<file path="config.mk">
export PLATFORM = asap7
export DESIGN_NAME = alu_acc_sequencer
export DESIGN_NICKNAME = d
export VERILOG_FILES = /design/src/rtl/alu_acc_sequencer.sv
export SDC_FILE = /design/constraint.sdc
export NUM_CORES = 1
export LEC_CHECK = 0
export CAP_MARGIN = 25
export CORE_ASPECT_RATIO = 0.5
export CORE_MARGIN = 1.5
export CORE_UTILIZATION = 45
export CORNER = TC
export DETAILED_ROUTE_END_ITERATION = 16
export DONT_BUFFER_PORTS = 1
export SYNTH_ARGS = -nofsm -noshare
export SYNTH_HDL_FRONTEND = slang
export SYNTH_SLANG_ARGS = --single-unit
</file>
<file path="constraint.sdc">
# times in ps, capacitances in fF
create_clock -name clk -period 294 [get_ports clk]
set_input_delay 29.4 -clock clk [delete_from_list [all_inputs] [get_ports clk]]
set_output_delay 29.4 -clock clk [all_outputs]
set_load 2 [all_outputs]
</file>
<file path="src/rtl/alu_acc_sequencer.sv">
// alu_acc_sequencer
//   Command-driven accumulator/sequencer placed directly upstream of the 4-bit
//   team ALU. Commands are buffered in a small FIFO. The ALU operands and op
//   code are driven from registers, with inA always being the accumulator. The
//   ALU's combinational answer is captured back into the accumulator, and each
//   result is returned over a valid/ready handshake.
//
//   Optional feature macro: ALU_ACC_CNT_EN
//     When defined, adds the op_count output, a count of completed commands
//     that wraps from 255 to 0.
//
// Ports
//   clk        in   single clock, rising edge
//   rst_n      in   asynchronous active-low reset
//   cmd_valid  in   command present
//   cmd_ready  out  FIFO can accept a command (not full)
//   cmd_load   in   1 = load cmd_data into the accumulator, ALU answer ignored
//   cmd_op     in   ALU op code, forwarded unchanged
//   cmd_data   in   operand B, or the value to load
//   alu_inA    out  ALU inA (the accumulator)
//   alu_inB    out  ALU inB
//   alu_op     out  ALU op
//   alu_ans    in   ALU answer, combinational from inA/inB/op
//   res_valid  out  result present
//   res_ready  in   consumer accepts the result
//   res_data   out  result (the new accumulator value)
//   op_count   out  completed commands (only with ALU_ACC_CNT_EN)
//
// FSM states
//   state  | meaning
//   IDLE   | nothing in flight; pop as soon as the FIFO holds a command
//   EXEC   | ALU sees {acc, B, op} for one full cycle; capture at the closing edge
//   RESP   | result held on res_data until res_ready; may pop the next command directly

module alu_acc_sequencer #(
  parameter int WIDTH = 4,
  parameter int DEPTH = 4
) (
  input  logic             clk,
  input  logic             rst_n,
  input  logic             cmd_valid,
  output logic             cmd_ready,
  input  logic             cmd_load,
  input  logic [1:0]       cmd_op,
  input  logic [WIDTH-1:0] cmd_data,
  output logic [WIDTH-1:0] alu_inA,
  output logic [WIDTH-1:0] alu_inB,
  output logic [1:0]       alu_op,
  input  logic [WIDTH-1:0] alu_ans,
  output logic             res_valid,
  input  logic             res_ready,
  output logic [WIDTH-1:0] res_data
`ifdef ALU_ACC_CNT_EN
  ,
  output logic [7:0]       op_count
`endif
);

  localparam int PTR_W = (DEPTH > 1) ? $clog2(DEPTH) : 1;
  localparam int CNT_W = PTR_W + 1;

  typedef enum logic [1:0] {
    S_IDLE = 2'd0,
    S_EXEC = 2'd1,
    S_RESP = 2'd2
  } state_t;

  state_t           r_state;

  logic [WIDTH-1:0] r_fifo_data [DEPTH];
  logic [1:0]       r_fifo_op   [DEPTH];
  logic [DEPTH-1:0] r_fifo_load;
  logic [PTR_W-1:0] r_wr_ptr;
  logic [PTR_W-1:0] r_rd_ptr;
  logic [CNT_W-1:0] r_count;

  logic [WIDTH-1:0] r_acc;
  logic [WIDTH-1:0] r_inb;
  logic [1:0]       r_op;
  logic             r_load;
  logic [WIDTH-1:0] r_res_data;
  logic             r_res_valid;

  logic             w_full;
  logic             w_empty;
  logic             w_push;
  logic             w_pop;
  logic             w_res_hs;
  logic [WIDTH-1:0] w_next_acc;

  assign w_full   = (r_count == CNT_W'(DEPTH));
  assign w_empty  = (r_count == '0);
  assign w_push   = cmd_valid & ~w_full;
  assign w_res_hs = r_res_valid & res_ready;

  // A pop happens from IDLE, or straight out of RESP on the result handshake
  // so back-to-back commands keep a 2-cycle cadence.
  assign w_pop = ~w_empty & ((r_state == S_IDLE) | ((r_state == S_RESP) & w_res_hs));

  // Loads bypass the ALU; otherwise the ALU answer is taken unmodified.
  assign w_next_acc = r_load ? r_inb : alu_ans;

  // cmd_ready looks only at full, so a simultaneous pop never frees a slot early.
  assign cmd_ready = ~w_full;
  assign alu_inA   = r_acc;
  assign alu_inB   = r_inb;
  assign alu_op    = r_op;
  assign res_valid = r_res_valid;
  assign res_data  = r_res_data;

  // FIFO storage. It is not reset, because the entries are only read while count > 0.
  always_ff @(posedge clk) begin
    if (w_push) begin
      r_fifo_data[r_wr_ptr] <= cmd_data;
      r_fifo_op[r_wr_ptr]   <= cmd_op;
      r_fifo_load[r_wr_ptr] <= cmd_load;
    end
  end

  // DEPTH is a power of two, so the pointers wrap on their own.
  always_ff @(posedge clk or negedge rst_n) begin
    if (!rst_n) begin
      r_wr_ptr <= '0;
      r_rd_ptr <= '0;
      r_count  <= '0;
    end else begin
      if (w_push) r_wr_ptr <= r_wr_ptr + PTR_W'(1);
      if (w_pop)  r_rd_ptr <= r_rd_ptr + PTR_W'(1);
      case ({w_push, w_pop})
        2'b10:   r_count <= r_count + CNT_W'(1);
        2'b01:   r_count <= r_count - CNT_W'(1);
        default: r_count <= r_count;
      endcase
    end
  end

  always_ff @(posedge clk or negedge rst_n) begin
    if (!rst_n) begin
      r_state     <= S_IDLE;
      r_acc       <= '0;
      r_inb       <= '0;
      r_op        <= '0;
      r_load      <= 1'b0;
      r_res_data  <= '0;
      r_res_valid <= 1'b0;
    end else begin
      case (r_state)
        S_IDLE: begin
          if (w_pop) begin
            r_inb   <= r_fifo_data[r_rd_ptr];
            r_op    <= r_fifo_op[r_rd_ptr];
            r_load  <= r_fifo_load[r_rd_ptr];
            r_state <= S_EXEC;
          end
        end
        S_EXEC: begin
          r_acc       <= w_next_acc;
          r_res_data  <= w_next_acc;
          r_res_valid <= 1'b1;
          r_state     <= S_RESP;
        end
        S_RESP: begin
          if (w_res_hs) begin
            r_res_valid <= 1'b0;
            if (w_pop) begin
              r_inb   <= r_fifo_data[r_rd_ptr];
              r_op    <= r_fifo_op[r_rd_ptr];
              r_load  <= r_fifo_load[r_rd_ptr];
              r_state <= S_EXEC;
            end else begin
              r_state <= S_IDLE;
            end
          end
        end
        default: r_state <= S_IDLE;
      endcase
    end
  end

`ifdef ALU_ACC_CNT_EN
  logic [7:0] r_op_count;

  always_ff @(posedge clk or negedge rst_n) begin
    if (!rst_n)        r_op_count <= '0;
    else if (w_res_hs) r_op_count <= r_op_count + 8'd1;
  end

  assign op_count = r_op_count;
`endif

endmodule

</file>
After elaboration in Yosys (flattened, before gate mapping). Memories as Yosys holds them, arrays and structs flattened. Index checks and enable logic that the tools add are counted.

$add $sub $neg: 4. $lt $le $gt $ge: 3. Equality and inequality tests: 7. Multiplexer cells: 24. Bitwise gates (word level): 7. Reduce and logical (&&, ||, !) cells: 9.

Operators with widths (count): $mux W4 (3); $mux W1 (8); $mux W2 (4); $pmux W4 S2 (1); $lt A2 B3 Y1 const B (2); $pmux W2 S3 (1); $pmux W3 S2 (1); $reduce_and A2 Y1 (3); $reduce_bool A2 Y1 (3); $add A2 B1 Y2 const B (2); $and A1 B1 Y1 (4); $bwmux W4 (1); $eq A2 B1 Y1 const B (2); $eq A2 B2 Y1 const B (2); $ne A2 B2 Y1 const B (2); $pmux W1 S2 (2); $pmux W2 S2 (1); $add A3 B1 Y3 const B (1); $eq A3 B3 Y1 const B (1); $logic_not A3 Y1 (1); $sub A3 B1 Y3 const B (1); $bmux W1 S2 (1); $demux W1 S2 (1); $ge A2 B1 Y1 const B (1); other kinds (4) (5).

Register bits: 25. Memory bits (writable): 24. Input port bits: 15. Output and inout port bits: 16. Logic and storage cells: 66. Memories kept: 2.

Memories: r_fifo_data (depth 4, bits a word 4, read ports 1, clocked after Yosys merged registers in 0, wr ports 1, line 70) `logic [WIDTH-1:0] r_fifo_data [DEPTH];`; r_fifo_op (depth 4, bits a word 2, read ports 1, clocked after Yosys merged registers in 0, wr ports 1, line 71) `logic [1:0] r_fifo_op [DEPTH];`.

Logic depth before layout (Yosys ltp).
Word-level depth: 7. Gate-level depth with buffers: 7. Gate-level depth less buffers: 6.

Worst setup path after synthesis. Ideal clock, no wire load.

Path type: register to register. Start point: register r_count[1]. End point: register r_fifo_load[3]. Library setup time: 5.7 ps. Arrival time: 237.5 ps. Data required time: 288.3 ps. Path slack: 50.8 ps. Stages on the path, launching flop included: 8. Path buffers: 2. Period minus slack after synthesis: 243.2 ps. Cells stage by stage: DFFASRHQNx1 NAND2x2 OA21x2 AND3x1 BUFx6f BUFx12f NOR2x1 AO21x2.

Word-level cells in the longest chain between the ends: 3.

RTL lines: start, declared (line 75) `logic [CNT_W-1:0] r_count;`; start signal, assigned (line 130) `2'b10: r_count <= r_count + CNT_W'(1);`; start signal, assigned (line 131) `2'b01: r_count <= r_count - CNT_W'(1);`; start signal, assigned (line 132) `default: r_count <= r_count;`; $eq A3 B3 Y1 (line 91) `assign w_full = (r_count == CNT_W'(DEPTH));`; $not A1 Y1 (line 93) `assign w_push = cmd_valid & ~w_full;`; $and A1 B1 Y1 (line 93); end signal, assigned by index (line 116) `r_fifo_load[r_wr_ptr] <= cmd_load;`; end, declared (line 72) `logic [DEPTH-1:0] r_fifo_load;`.

No other way between the ends. A chain may end at the register's enable or synchronous reset.

Worst setup path in the final report. Ends and elaborated chain as after synthesis.

==> key figures <==
Die
  – Die area: 139.6 sq um
  – Initial cell density of the core: 46.58%
  – I/O pins: 31
  – Width of the die: 15.28 microns
  – Rows: 22
  – Core ar.: 72.81 sq um
  – Die H: 9.139 microns

Routing
  – First-pass iteration count of the detailed router: 2
  – DRC Markers: 0
  – Wire length on M2: 255 microns
  – Vias per cell: 6.408
  – Initial DRC Count: 59
  – Detail Route Antenna Nets: 0
  – Routed WL per cell: 1.667 microns
  – DR vias: 2,153
  – M4 wire len: 41 microns
  – M3 wire len: 242 microns
  – Routed wire length: 560 microns

Flow run
  – Max Cap Violations: 0

Cells and area
  – Multi-input logic area: 14.62 sq um
  – Register area: 16.13 sq um
  – Layout area overhead: 11.44%
  – Antenna fix cells: 0
  – Share of cells above drive strength 1: 28.77%
  – Layout fillers: 378
  – Final nets: 307
  – Fin area: 37.79 sq um

Power and ir drop
  – Sw Share: 37.48%
  – Worst VDD drop: 8246 uV
  – Switching power: 0.4002 mW
  – Clock power frac: 8.9%
  – Static leakage: 26.07 nW
  – Comb power frac: 46.8%
  – Flop pwr share: 44.2%
  – Power per Cell Area: 28,250 nW/um^2
  – Design Power: 1.068 mW
  – Internal power: 0.6675 mW

Setup path
  – Reg2Reg Setup Slack: 41 ps
  – Cells on worst reg2reg path: 6
  – Reg2reg start: r_count[1]
  – CP endpoint kind: register
  – Startpoint types: register
  – Arr. time, crit path: 308 ps
  – Critical path peak fanout: 15
  – Crit Reg-Reg Endpoint: r_fifo_load[3]
  – Crit path kind: register to register
  – Worst path required time: 350 ps

GRT
  – Pin count of the biggest net entering global routing: 24
  – GR Util All Layers: 5.049%
  – Remaining global-route overflow: 0
  – Number of global-route vias before repair: 1,950
  – First-pass GRT wire length: 913 microns

Yosys
  – Library cells used by synthesis: 28
  – Top FF cell, synth: DFFHQNx1
  – Post-synth top area cell: DFFHQNx1
  – Synthesized flop and latch total: 49
  – Cell types occupying the most area after synthesis: DFFHQNx1 (24%), DFFASRHQNx1 (23%), AO21x1 (9.5%), NOR2x1 (8.0%), OA211x2 (6.9%)
  – Area share of the largest cell type after synthesis: 24.08%
  – Syn Area/Cell: 0.1384 sq um
  – Register area share after synthesis: 47.55%
  – Synth cell count leaders: AO21x1 (37), INVx1 (34), NOR2x1 (31), DFFHQNx1 (28), DFFASRHQNx1 (21)
  – Synth Cell Area: 33.91 sq um
  – Synthesized netlist cell count: 245
  – Top-count cell post-synth: AO21x1
  – Synth warn: 1
  – Ys async rst share: 42.86%

Placed design
  – Setup WS pre-CTS: 45.00 ps
  – Placer congestion estimate: 0.5335
  – Post-DP HPWL: 387.8 microns
  – PortBufs: 0
  – Placed Area: 34.88 sq um

Timing
  – Rel. slew slack: 63.73%
  – Least-Margin Pin Slew: 116.1 ps
  – Clock Skew: 3.853 ps
  – Fin crit period: 252.5 ps
  – Final setup margin: 41.46 ps
  – Setup tns final: 0 ps
  – Final setup viols: 0
  – Fmax: 3.960 GHz
  – Final hold vios: 0
  – Share of the clock period used by the worst path: 85.90%
  – Final Max Tran Viols: 0
  – RSZ-0062 raised after global routing: false

Clocking
  – Worst-path clk slew: 26 ps
  – CTS Buffer Depth: 2
  – Root buffer cell: BUFx4
  – # H-tree levels: 2
  – Clk sinks: 49
  – Worst-Skew Late Latency: 58 ps
  – Total CTS buffers: 5
  – CTS tree: built
  – Post-CTS resize count: 0
  – Postcts setup bufs: 0

Worst hold path
  – Hold Crit Start: alu_ans[0]
  – Hold Crit Endpoint: res_data[0]
  – Hold depth: 4
  – Worst hold path type: primary input to register

Run status
  – Run status: finished clean
[layout by cell type, fill, tap and decap left out, types with 4 or more instances in the layout]
cell type and n:
XNOR2x2 4, OA211x2 20, AO21x1 37, BUFx2 31
AND3x1 4, INVx1 34, NAND2x1 12, AOI21x1 13
DFFASRHQNx1 21, NOR2x1 31, AND2x2 8, TIEHIx1 21
BUFx4 5, DFFHQNx1 28
[cells by family after synthesis]
logic type	count (synthesis)	synth area share (%)
compound gates	76	22.87
simple gates	65	18.36
buf+inv	50	9.200
flops	49	47.55
xor+xnor	4	1.892
other cells	1	0.1290
[registers in the layout (all words and copies together) (netlist names), 3 cells and up]
name and cells:
r_fifo_data 16, r_fifo_op 8, alu_inB 4, r_fifo_load 4, res_data 4, r_count 3
[through the flow]
| step | instances | utilization, % | hold slack (ps) |
|---|---|---|---|
| 4_1_cts | 335 | 51.80 | 0.1398 |
| 2_1_floorplan | 265 | - | 8.237 |
| 5_1_grt | 336 | 51.90 | 5.240 |
| 6_report | 336 | 51.90 | 7.894 |
| 3_3_place_gp | 298 | 47.90 | 8.703 |
| 3_5_place_dp | 298 | 47.90 | 8.787 |
[critical path, stage by stage (launching register included)]
cell	delay (ps)
DFFASRHQNx1	84
NAND2x2	23
OA21x2	36
AND3x1	28
BUFx3	35
NOR2x1	16
AO21x2	26
[area by class of cell]
type / instances / area share, %
multi-input cells: 145 / 38.70
repair buffers: 34 / 6.674
tie cells: 21 / 2.431
clock inverters: 2 / 0.3858
inverters: 36 / 4.398
clock buffers: 5 / 1.350
flip-flops and latches: 49 / 42.67
well taps: 44 / 3.395
[timing repair]
action,4_1_cts,5_1_grt
hold buffers,30,1
hold endpoints to repair,57,2
endpoints found under the setup margin,0,0
[power groups by stage]
stage | Sequential [mW] | Clock, mW | Combinational, mW
final | 0.472 | 0.0954 | 0.500
after global routing | 0.480 | 0.104 | 0.530
after CTS | 0.473 | 0.0981 | 0.503
after detailed placement | 0.482 | 0 | 0.476
after global placement | 0.481 | 0 | 0.471
after floorplan | 0.463 | 0 | 0.471
[layer usage]
layer	part of all wire, %	vias up	track usage, %
M1	-	866	-
M5	3.8	0	1.820
M7	0	-	0
M3	43	81	8.614
M6	0	0	0
M4	7.3	22	2.081
M2	46	1184	12.38
[worst max path at each step]
stage	startpoint	to	slack [ps]	cells after the start
after floorplan	r_count[1]	r_fifo_load[3]	51	7
after global placement	r_rd_ptr[1]	r_load	46	5
after detailed placement	res_valid	r_rd_ptr[1]	45	6
after CTS	res_valid	r_rd_ptr[1]	41	6
after global routing	res_valid	r_rd_ptr[1]	33	6
final	r_count[1]	r_fifo_load[3]	41	6
Power figures use the tool's default switching activity.
